`src/rtl/ipsm_pkg.sv`:
```
`default_nettype none
// ============================================================================
//  Module      : ipsm_pkg
//  Description : Shared definitions for the image-capture / SPART path:
//                DMEM transmit FSM state encoding, frame geometry and the
//                lane layout used by both the capture and readback blocks.
//                Each 256-bit DMEM word carries 16 pixels as 16-bit lanes
//                holding {8'h00, pixel}.
//  Revision    : 1.0 - initial release
// ============================================================================
package ipsm_pkg;

    // State encoding for the DMEM-to-SPART image transmitter
    typedef enum logic [2:0] {
        ST_IDLE  = 3'd0,
        ST_HDR   = 3'd1,
        ST_FETCH = 3'd2,
        ST_LOAD  = 3'd3,
        ST_PIX   = 3'd4,
        ST_SUM   = 3'd5,
        ST_DONE  = 3'd6
    } dmem_tx_state_t;

    localparam int         IMG_PIXELS   = 784;   // 28 x 28 frame
    localparam int         PIX_PER_WORD = 16;    // pixels per 256-bit word
    localparam int         LANE_W       = 16;    // bits per pixel lane
    localparam logic [7:0] SPART_HDR    = 8'hA5; // packet start byte

    // Pixel byte of a given lane; the lane's upper byte is padding and is
    // never returned. The {lane, 4'd0} index relies on LANE_W being 16.
    function automatic logic [7:0] lane_pixel(input logic [255:0] word,
                                              input logic [3:0]   lane);
        return word[{lane, 4'd0} +: 8];
    endfunction

endpackage
`default_nettype wire

```
`src/rtl/dmem_image_tx.sv`:
```
`default_nettype none
// ============================================================================
//  Module      : dmem_image_tx
//  Description : Reads a captured 28x28 grayscale frame out of the 256-bit
//                DMEM and streams it to the SPART transmitter as a packet:
//                header byte, 784 pixel bytes, 8-bit checksum (mod-256 sum
//                of the pixel bytes only).
//  Ports       : iCLK          - clock (capture FSM pixel-clock domain)
//                iRST          - synchronous active-high reset
//                iSTART        - single-cycle frame send request
//                oBUSY         - frame in progress
//                oDONE         - one-cycle pulse after checksum accepted
//                oDmem_rden    - DMEM read strobe
//                oDmem_addr    - DMEM word address
//                iDmem_rddata  - DMEM read data (one cycle after rden)
//                oTX_DATA      - byte to SPART
//                oTX_VALID     - oTX_DATA valid
//                iTX_READY     - SPART can accept a byte
//  Revision    : 1.0 - initial release
// ============================================================================
module dmem_image_tx
    import ipsm_pkg::*;
#(
    parameter logic [6:0] BASE_ADDR = 7'd0,
    parameter int         NUM_WORDS = IMG_PIXELS / PIX_PER_WORD,
    parameter logic [7:0] HDR_BYTE  = SPART_HDR
) (
    input  logic         iCLK,
    input  logic         iRST,
    input  logic         iSTART,
    output logic         oBUSY,
    output logic         oDONE,
    output logic         oDmem_rden,
    output logic [6:0]   oDmem_addr,
    input  logic [255:0] iDmem_rddata,
    output logic [7:0]   oTX_DATA,
    output logic         oTX_VALID,
    input  logic         iTX_READY
);

    localparam logic [5:0] c_LAST_WORD = 6'(NUM_WORDS - 1);
    localparam logic [3:0] c_LAST_LANE = 4'(PIX_PER_WORD - 1);

    dmem_tx_state_t r_state;
    logic [5:0]     r_word_cnt;
    logic [3:0]     r_lane;
    logic [255:0]   r_word;
    logic [7:0]     r_sum;

    logic           r_busy;
    logic           r_done;
    logic           r_rden;
    logic [6:0]     r_addr;
    logic [7:0]     r_data;
    logic           r_valid;

    logic           w_accept;
    logic [3:0]     w_lane_nx;
    logic [5:0]     w_word_nx;
    logic [7:0]     w_sum_nx;

    assign w_accept  = r_valid && iTX_READY;
    assign w_lane_nx = r_lane + 4'd1;
    assign w_word_nx = r_word_cnt + 6'd1;
    assign w_sum_nx  = r_sum + r_data;

    // All outputs are registered: each state transition loads the values the
    // next state presents, so oTX_DATA only changes on an accepted byte.
    always_ff @(posedge iCLK) begin
        if (iRST) begin
            r_state    <= ST_IDLE;
            r_word_cnt <= 6'd0;
            r_lane     <= 4'd0;
            r_word     <= '0;
            r_sum      <= 8'h00;
            r_busy     <= 1'b0;
            r_done     <= 1'b0;
            r_rden     <= 1'b0;
            r_addr     <= BASE_ADDR;
            r_data     <= 8'h00;
            r_valid    <= 1'b0;
        end else begin
            case (r_state)
                ST_IDLE: begin
                    if (iSTART) begin
                        r_state <= ST_HDR;
                        r_busy  <= 1'b1;
                        r_valid <= 1'b1;
                        r_data  <= HDR_BYTE;
                    end
                end

                ST_HDR: begin
                    if (w_accept) begin
                        r_word_cnt <= 6'd0;
                        r_sum      <= 8'h00;
                        r_valid    <= 1'b0;
                        r_rden     <= 1'b1;
                        r_addr     <= BASE_ADDR;
                        r_state    <= ST_FETCH;
                    end
                end

                ST_FETCH: begin
                    // Read strobe lasts exactly this one cycle
                    r_rden  <= 1'b0;
                    r_state <= ST_LOAD;
                end

                ST_LOAD: begin
                    r_word  <= iDmem_rddata;
                    r_lane  <= 4'd0;
                    r_data  <= lane_pixel(iDmem_rddata, 4'd0);
                    r_valid <= 1'b1;
                    r_state <= ST_PIX;
                end

                ST_PIX: begin
                    if (w_accept) begin
                        r_sum  <= w_sum_nx;
                        r_lane <= w_lane_nx;
                        if (r_lane == c_LAST_LANE) begin
                            if (r_word_cnt == c_LAST_WORD) begin
                                // Checksum goes out directly; VALID stays high
                                r_data  <= w_sum_nx;
                                r_state <= ST_SUM;
                            end else begin
                                r_word_cnt <= w_word_nx;
                                r_valid    <= 1'b0;
                                r_rden     <= 1'b1;
                                r_addr     <= BASE_ADDR + {1'b0, w_word_nx};
                                r_state    <= ST_FETCH;
                            end
                        end else begin
                            r_data <= lane_pixel(r_word, w_lane_nx);
                        end
                    end
                end

                ST_SUM: begin
                    if (w_accept) begin
                        r_valid <= 1'b0;
                        r_data  <= 8'h00;
                        r_busy  <= 1'b0;
                        r_done  <= 1'b1;
                        r_state <= ST_DONE;
                    end
                end

                ST_DONE: begin
                    // iSTART is deliberately not looked at here
                    r_done  <= 1'b0;
                    r_state <= ST_IDLE;
                end

                default: begin
                    r_state <= ST_IDLE;
                    r_busy  <= 1'b0;
                    r_done  <= 1'b0;
                    r_rden  <= 1'b0;
                    r_valid <= 1'b0;
                    r_data  <= 8'h00;
                end
            endcase
        end
    end

    assign oBUSY      = r_busy;
    assign oDONE      = r_done;
    assign oDmem_rden = r_rden;
    assign oDmem_addr = r_addr;
    assign oTX_DATA   = r_data;
    assign oTX_VALID  = r_valid;

endmodule
`default_nettype wire

```
`config.mk`:
```
export PLATFORM = asap7
export DESIGN_NAME = dmem_image_tx
export DESIGN_NICKNAME = d
export VERILOG_FILES = /design/src/rtl/ipsm_pkg.sv /design/src/rtl/dmem_image_tx.sv
export SDC_FILE = /design/constraint.sdc
export NUM_CORES = 1
export LEC_CHECK = 0
export BUFFER_PORTS_ARGS = -buffer_cell BUFx2_ASAP7_75t_R
export CAP_MARGIN = 20
export CORE_MARGIN = 1.5
export CORE_UTILIZATION = 25
export CORNER = WC
export DETAILED_ROUTE_END_ITERATION = 8
export GPL_ROUTABILITY_DRIVEN = 1
export PLACE_DENSITY = 0.54
export SYNTH_ARGS = -nofsm -noshare
export SYNTH_HDL_FRONTEND = slang
export SYNTH_SLANG_ARGS = --single-unit
```
`constraint.sdc`:
```
# times in ps, capacitances in fF
create_clock -name iCLK -period 667 [get_ports iCLK]
set_input_delay 33.35 -clock iCLK [delete_from_list [all_inputs] [get_ports iCLK]]
set_output_delay 33.35 -clock iCLK [all_outputs]
set_load 0.5 [all_outputs]
```
==> results of run 1 <==
power breakdown:
group          internal (mW)  leakage [nW]  total, mW  switching [mW]
Combinational          0.131          1520      0.242           0.110
Clock                  0.165           151      0.267           0.102
Sequential             0.286           407      0.316          0.0287
Total                  0.582          2080      0.825           0.241
cell families (layout without fill, tap and decap cells):
group	Yosys count	count (layout)	synth area share, %
compound gates	313	313	28.9
xor+xnor	15	15	1.92
fa+ha+maj	8	8	0.887
buf+inv	248	496	13.6
flops	159	159	36.6
other cells	1	1	0.0345
simple gates	254	254	18.0
metal layers:
metal | routed length (um) | global-route usage, % | share of wire (%)
M2 | 1490 | 14.9 | 43
M3 | 1550 | 11.7 | 45
M4 | 226 | 1.96 | 6.6
M5 | 165 | 2.40 | 4.8
M6 | 0 | 0 | 0
M7 | 0 | 0 | 0
through the flow:
| stage | power, mW | setup WS (ps) | std cells | instance area (sq um) |
|---|---|---|---|---|
| floorplan | 0.533 | 177 | 998 | 127 |
| global placement | 0.544 | 116 | 1129 | 129 |
| detailed placement | 0.545 | 117 | 1129 | 129 |
| CTS | 0.827 | 115 | 1394 | 154 |
| global route | 0.852 | 93.8 | 1410 | 155 |
| finish | 0.825 | 115 | 1410 | 155 |
critical path, cell delays in order, from the launching register on:
cell and delay (ps):
DFFHQNx2 133, INVx2 83, BUFx2 76, AO21x1 44
OA22x2 35, AO32x1 48, OAI21x1 23, AO221x1 48
OA211x2 49
worst min path at each step:
stage / to / slack [ps]
floorplan: oTX_DATA[4]$_SDFFE_PP0P_ / 68
global placement: oDONE$_SDFFE_PP0P_ / 89
detailed placement: r_word[17]$_SDFFE_PP0P_ / 89
CTS: r_word[163]$_SDFFE_PP0P_ / -26
global route: r_word[132]$_SDFFE_PP0P_ / -0.6
finish: r_word[129]$_SDFFE_PP0P_ / 2
flip-flops by register name (all words and copies together), names as in the netlist:
| name | count |
|---|---|
| r_word | 126 |
| oTX_DATA | 8 |
| r_sum | 8 |
| oDmem_addr | 6 |
| r_lane | 4 |
| r_state | 3 |
| oBUSY | 1 |
| oDONE | 1 |
| oDmem_rden | 1 |
| oTX_VALID | 1 |
synth_stat cells, drive strengths merged, types with 7 or more instances:
cell type and number:
NAND2 148, OAI21 8, AOI21 15, AND2 34, INV 40, AND3 11, OA222 7, MAJ 7
BUF 208, AO22 7, OA22 14, OR3 20, OR2 13, NOR2 16, XNOR2 10, DFFHQN 159
OA21 33, OA211 153, AO21 46, AO32 8, AO221 11
repair_timing:
item	in CTS	in global routing
endpoints found under the hold margin	130	14
hold buffers	233	16
setup endpoints to repair	0	0
area by class of cell:
type,count,area share (%)
Tap cell,164,3.09
Inverter,40,1.18
Timing Repair Buffer,424,20.2
Multi-Input combinational cell,590,40.6
Clock inverter,8,0.771
Sequential cell,159,29.9
Clock buffer,24,4.15
Tie cell,1,0.0282
==> flow_summary.yaml, run 1 <==
sta:
  period_needed_ps: 552
  skew_ps: 10.4
  rsz0062_at_grt: "false"
  post-route-period-util_pct: 82.7
  tns_ps: 0
  slew_headroom_pct: 31.9
  fin_hold_ws_ps: 1.55
  worst_pin_slew_ps: 218
  slew_viol_final: 0
  setup_violations: 0
  hold_violations: 0
  fmax_mhz: 1810
worst_setup_path:
  ff2ff_setup_slack_ps: 115
  setup.worst_path.start: "r_lane[1]$_SDFFE_PP0P_"
  r2r-start: "r_lane[1]$_SDFFE_PP0P_"
  cp-start-kind: "flop"
  crit_path_end_kind: "flop"
  r2r-end: "oTX_DATA[5]$_SDFFE_PP0P_"
  critPathKind: "reg2reg"
  cp.arrival_ps: 656
  cp_data_required_time_ps: 772
  cp_max_fo: 19
  crit_end: "oTX_DATA[5]$_SDFFE_PP0P_"
  r2r_cells: 8
die:
  dieArea_sq_um: 650
  core_sq_um: 497
  initial_core_util_pct: 25.5
  die_h_um: 25.5
  num_rows: 82
  die_x_um: 25.5
  ioPinCount: 279
routing:
  viasPerCell: 6.94
  drtIter0Drc: 353
  drtPass1Iterations: 4
  routed_wirelength_um: 3430
  vias: 9785
  drc: 0
  routedWlPerCell_um: 2.43
  ant_nets: 0
final_layout:
  fill_cells: 2308
  antenna_cells: 0
  final_cell_mix: "BUFx2 (417), DFFHQNx1 (157), OA211x2 (153)"
  multiInputGateArea_sq_um: 62.9
  finalNetCount: 1494
  seq_area_sq_um: 46.4
  drive_above_1_share_pct: 59.3
  area_growth_pct: 22.4
  post-route-util_pct: 31.2
  mostFrequentLayoutCell: "BUFx2"
global_routing:
  grt_max_degree: 66
  grt_first_pass_wirelength_um: 5060
  gr-total-overflow: 0
  grt_use_total_pct: 6.32
  grt_pass1_vias: 9091
clock_network:
  cts_buffers: 17
  clock_latency_ps: 117
  cts_resized: 0
  cts_max_level: 4
  cts-root-buf: "BUFx8"
  clkSlewWorstSetupHoldPaths_ps: 19
  clock-sinks: 159
  clock_path_buffers: 2
  cts_tree: "built"
  cts_setup_buffers: 0
yosys:
  ys_async_sr_fraction_pct: 0
  postSynthAreaPerCell_sq_um: 0.127
  ys_types: 41
  synth_seq_cells: 159
  syn-instance-count: 998
  ys.flop_type: "DFFHQNx1"
  yosysSeqAreaShare_pct: 36.6
  yosysTopAreaCell: "DFFHQNx1"
  synth_top_area_share_pct: 36.6
  syn_area_sq_um: 127
  synth_area_leaders: "DFFHQNx1 (37%), OA211x2 (14%), BUFx2 (11%)"
  synth_warnings: 1
  synth_nets: 1259
hold_path:
  min_delay_path_depth: 3
  hold_path_class: "in2reg"
  hp-start: "iDmem_rddata[129]"
power:
  leakage_nw: 2080
  pwr_density_cell_nw_per_um2: 5320
  ir_drop_v: 0.00199
job:
  drv_cap: 0
placement:
  place.gp.congestion: 0.538
  dp_hpwl_um: 2520
  port_buffers: 149
status:
  status: "finished, final reports clean"
No activity file was read; power rests on OpenSTA's default activity.
==> run 2, diff against run 1 <==
- clock period: 667 -> 570 ps (I/O delays scaled with it)
==> flow_summary.yaml, run 2 (synthesis gave the netlist of run 1 again) <==
worst_setup_path:
  r2r_cells: 7
  cp_max_fo: 10
  path_cells: "OR4x1, BUFx2, OAI21x1, AND2x2, NAND2x1, OR4x1, AOI21x1"
  cpMostUsedCell: "OR4x1"
  r2r-end: "oDmem_addr[5]$_SDFFE_PP0P_"
  critPathSlowestCell: "DFFHQNx2"
  cpLargestDelayFamily: "simple AND/OR/NAND/NOR gates"
  critPathKind: "reg2reg"
  crit_path_end_kind: "flop"
  ff2ff_setup_slack_ps: 31
  cp.arrival_ps: 624
  r2r-start: "r_lane[1]$_SDFFE_PP0P_"
  cp_slowest_stage_delay_ps: 123
  cp_data_required_time_ps: 655
  path_buf_inv: 1
  cp-start-kind: "flop"
routing:
  routed_wirelength_um: 3460
  viasPerCell: 6.85
  ant_nets: 0
  drc: 0
  drtIter0Drc: 269
  vias: 9774
  drtPass1Iterations: 5
  routedWlPerCell_um: 2.42
final_layout:
  mostFrequentLayoutCell: "BUFx2"
  fill_cells: 2278
  drive_above_1_share_pct: 59.8
  area_growth_pct: 24.3
  antenna_cells: 0
  largest_register_ffs: 126
  final_cell_mix: "BUFx2 (429), DFFHQNx1 (157), OA211x2 (153)"
  regMostFlops: "r_word"
  finalNetCount: 1510
sta:
  slew_headroom_pct: 43.4
  period_needed_ps: 539
  setup_violations: 0
  setup_ws_ps: 31.0
  worst_pin_slew_ps: 181
  hold_violations: 0
  slew_viol_final: 0
  skew_ps: 10.7
  fmax_mhz: 1860
  rsz0062_at_grt: "false"
  tns_ps: 0
  post-route-period-util_pct: 94.6
clock_network:
  clkSlewWorstSetupHoldPaths_ps: 22
  cts-root-buf: "BUFx8"
  postCtsHoldBufs: 236
  clock_latency_ps: 117
  cts_max_level: 4
  clock_path_buffers: 2
  clock-sinks: 159
  cts_resized: 0
  cts_buffers: 17
  cts_setup_buffers: 0
  cts_tree: "built"
placement:
  place.gp.congestion: 0.546
  dp_hpwl_um: 2550
  port_buffers: 149
  preCtsSetupSlack_ps: 42.9
power:
  pwr_density_cell_nw_per_um2: 6340
  leakage_nw: 2130
  ir_drop_v: 0.00255
die:
  die_x_um: 25.5
  initial_core_util_pct: 25.5
  dieArea_sq_um: 650
  num_rows: 82
  ioPinCount: 279
  die_h_um: 25.5
  core_sq_um: 497
global_routing:
  grt_first_pass_wirelength_um: 5080
  grt_pass1_vias: 9130
  grt_max_degree: 81
  gr-total-overflow: 0
  grt_use_total_pct: 6.33
hold_path:
  holdPathEnd: "oBUSY$_SDFFE_PP0P_"
  min_delay_path_depth: 4
  hold_path_class: "in2reg"
  hp-start: "iSTART"
status:
  status: "finished, final reports clean"
job:
  drv_cap: 0
run 2: cell types whose count changed in the layout (fill, tap and decap cells not counted), sizes merged:
cell     before  now
CKINVDC       2    3
INV          46   45
BUF         448  464
run 2: layer usage:
layer  global-route usage, %  vias to the layer above  share of wire, %  routed length, um
M1                         -                     3873                 -                  -
M2                      14.9                     5365                43               1490
M3                      12.1                      423                46               1600
M4                      1.89                      113               6.5                223
M5                      2.15                        0               4.3                148
M6                         0                        0                 0                  0
M7                         0                        -                 0                  0
run 2: worst max path at each step:
stage	start	to	slack [ps]	depth (start not counted)
final	r_lane[1]$_SDFFE_PP0P_	oDmem_addr[5]$_SDFFE_PP0P_	31	7
after global routing	r_lane[1]$_SDFFE_PP0P_	oDmem_addr[5]$_SDFFE_PP0P_	20	7
after CTS	r_lane[1]$_SDFFE_PP0P_	oDmem_addr[5]$_SDFFE_PP0P_	37	7
after detailed placement	r_lane[1]$_SDFFE_PP0P_	oDmem_addr[5]$_SDFFE_PP0P_	43	7
after global placement	r_lane[1]$_SDFFE_PP0P_	oDmem_addr[5]$_SDFFE_PP0P_	43	7
after floorplan	oTX_DATA[4]$_SDFFE_PP0P_	oTX_DATA[5]$_SDFFE_PP0P_	80	8
run 2: where the power goes:
group / internal, mW / switching [mW]
Clock: 0.219 / 0.124
Sequential: 0.335 / 0.0351
Combinational: 0.155 / 0.127
run 2: worst min-delay path, stage by stage:
cell    delay [ps]
BUFx2           23
BUFx2           29
AO32x1          34
AND2x2          27
run 2: metrics by stage:
stage / instances / area (sq um) / total power, mW / hold WS, ps / util [%]
floorplan: 998 / 127 / 0.623 / 62.7 / -
global placement: 1140 / 130 / 0.639 / 84.3 / 26.2
detailed placement: 1140 / 130 / 0.639 / 84.5 / 26.2
CTS: 1408 / 156 / 1.00 / -32.7 / 31.4
global route: 1426 / 157 / 1.03 / 5.17 / 31.6
finish: 1426 / 157 / 0.997 / 9.36 / 31.6
run 2: area by class of cell:
type | count | area, sq um | share of cell area (%)
clock buffer | 24 | 7.13 | 4.53
clock inverter | 8 | 1.52 | 0.964
inverter | 40 | 1.82 | 1.16
multi-input combinational | 590 | 62.9 | 40.0
sequential | 159 | 46.4 | 29.5
tap | 164 | 4.78 | 3.04
tie | 1 | 0.0437 | 0.0278
timing repair buffer | 440 | 32.7 | 20.8
==> run 3, diff against run 2 <==
- RECOVER_POWER: default -> 25
==> flow_summary.yaml, run 3 (synthesis gave the netlist of run 1 again) <==
routing:
  routed_wirelength_um: 3460
  drtIter0Drc: 261
  vias: 9828
  drtPass1Iterations: 4
  viasPerCell: 6.89
  routedWlPerCell_um: 2.43
  drc: 0
  ant_nets: 0
  wl_m4_um: 223
  m2_length_um: 1490
  m3_length_um: 1600
clock_network:
  cts_buffers: 17
  clock_path_buffers: 2
  clock-sinks: 159
  postCtsHoldBufs: 236
  cts_resized: 0
  clock_latency_ps: 117
  clkSlewWorstSetupHoldPaths_ps: 22
  cts_max_level: 4
  cts_setup_buffers: 0
  cts-root-buf: "BUFx8"
  cts_tree: "built"
worst_setup_path:
  ff2ff_setup_slack_ps: 32
  cpLargestDelayFamily: "simple AND/OR/NAND/NOR gates"
  cp_data_required_time_ps: 655
  cp_slowest_stage_delay_ps: 122
  path_buf_inv: 1
  path_cells: "OR4x1, BUFx2, OAI21x1, AND2x2, NAND2x1, OR4x1, AOI21x1"
  cpMostUsedCell: "OR4x1"
  cp_max_fo: 10
  r2r-start: "r_lane[1]$_SDFFE_PP0P_"
  crit_path_end_kind: "flop"
  critPathSlowestCell: "DFFHQNx2"
  setup.worst_path.start: "r_lane[1]$_SDFFE_PP0P_"
  critPathKind: "reg2reg"
  cp-start-kind: "flop"
  cp.arrival_ps: 623
global_routing:
  grt_use_total_pct: 6.33
  grt_first_pass_wirelength_um: 5080
  grt_max_degree: 81
  grt_pass1_vias: 9130
  gr-total-overflow: 0
final_layout:
  regMostFlops: "r_word"
  fin_area_sq_um: 157
  drive_above_1_share_pct: 59.7
  finalNetCount: 1510
  mostFrequentLayoutCell: "BUFx2"
  final_cell_mix: "BUFx2 (430), DFFHQNx1 (157), OA211x2 (153)"
  largest_register_ffs: 126
  antenna_cells: 0
  area_growth_pct: 24.1
sta:
  worst_pin_slew_ps: 263
  tns_ps: 0
  post-route-period-util_pct: 94.4
  setup_violations: 0
  fmax_mhz: 1860
  hold_violations: 0
  period_needed_ps: 538
  skew_ps: 10.6
  slew_viol_final: 0
  rsz0062_at_grt: "false"
  slew_headroom_pct: 17.7
power:
  pwr-share-clk_pct: 34.4
  power_frac_comb_pct: 28.4
  power_frac_seq_pct: 37.1
  p_sw_mw: 0.286
  pwr_density_cell_nw_per_um2: 6340
  ir_drop_v: 0.00254
  internal_power_mw: 0.708
  leakage_nw: 2120
  p_sw_share_pct: 28.7
hold_path:
  hp-start: "iSTART"
  hold_path_class: "in2reg"
die:
  num_rows: 82
  dieArea_sq_um: 650
  initial_core_util_pct: 25.5
  core_sq_um: 497
  die_h_um: 25.5
  die_x_um: 25.5
  ioPinCount: 279
status:
  status: "finished, final reports clean"
placement:
  dp_hpwl_um: 2550
  place.gp.congestion: 0.546
  place_area_sq_um: 130
  port_buffers: 149
job:
  drv_cap: 0
[run 3: per-layer routing]
layer | track usage [%] | up-vias | part of all wire [%]
M2 | 14.9 | 5414 | 43
M3 | 12.1 | 434 | 46
M5 | 2.15 | 0 | 4.3
M7 | 0 | - | 0
M4 | 1.89 | 107 | 6.4
M6 | 0 | 0 | 0
M1 | - | 3873 | -
[run 3: path summary, 6_finish.rpt]
| path | cells past startpoint | end |
|---|---|---|
| worst max register to register | 7 | oDmem_addr[5]$_SDFFE_PP0P_ |
| worst min-delay path | 4 | oBUSY$_SDFFE_PP0P_ |
| worst min register to register | 1 | oDONE$_SDFFE_PP0P_ |
| worst max-delay path | 7 | oDmem_addr[5]$_SDFFE_PP0P_ |
[run 3: cell type report]
cell class / instances / area [sq um]
inverters: 40 / 1.81
clock inverters: 8 / 1.52
tie cells: 1 / 0.0437
repair buffers: 440 / 32.6
fillers: 2281 / 340
clock buffers: 24 / 7.13
flip-flops and latches: 159 / 46.4
well taps: 164 / 4.78
multi-input cells: 590 / 62.9
[run 3: power by group through the flow]
stage,logic (mW),registers [mW],clock network (mW)
2_1_floorplan,0.251,0.372,0
3_3_place_gp,0.260,0.379,0
3_5_place_dp,0.260,0.379,0
4_1_cts,0.283,0.371,0.347
5_1_grt,0.300,0.373,0.356
6_report,0.283,0.370,0.343
[run 3: worst register-to-register path, stage by stage (launching register included)]
cell and delay, ps:
DFFHQNx2 122, OR4x1 110, BUFx2 62, OAI21x1 29, AND2x2 62, NAND2x1 36, OR4x1 66, AOI21x1 19
[run 3: through the flow]
step / setup WS [ps] / std cells / hold WS, ps / util (%) / total power [mW]
2_1_floorplan: 80.5 / 998 / 62.7 / - / 0.623
4_1_cts: 36.8 / 1408 / -32.7 / 31.4 / 1.00
5_1_grt: 20.0 / 1426 / 5.17 / 31.6 / 1.03
3_5_place_dp: 42.9 / 1140 / 84.5 / 26.2 / 0.639
6_report: 31.7 / 1426 / 9.51 / 31.6 / 0.996
3_3_place_gp: 43.3 / 1140 / 84.3 / 26.2 / 0.639
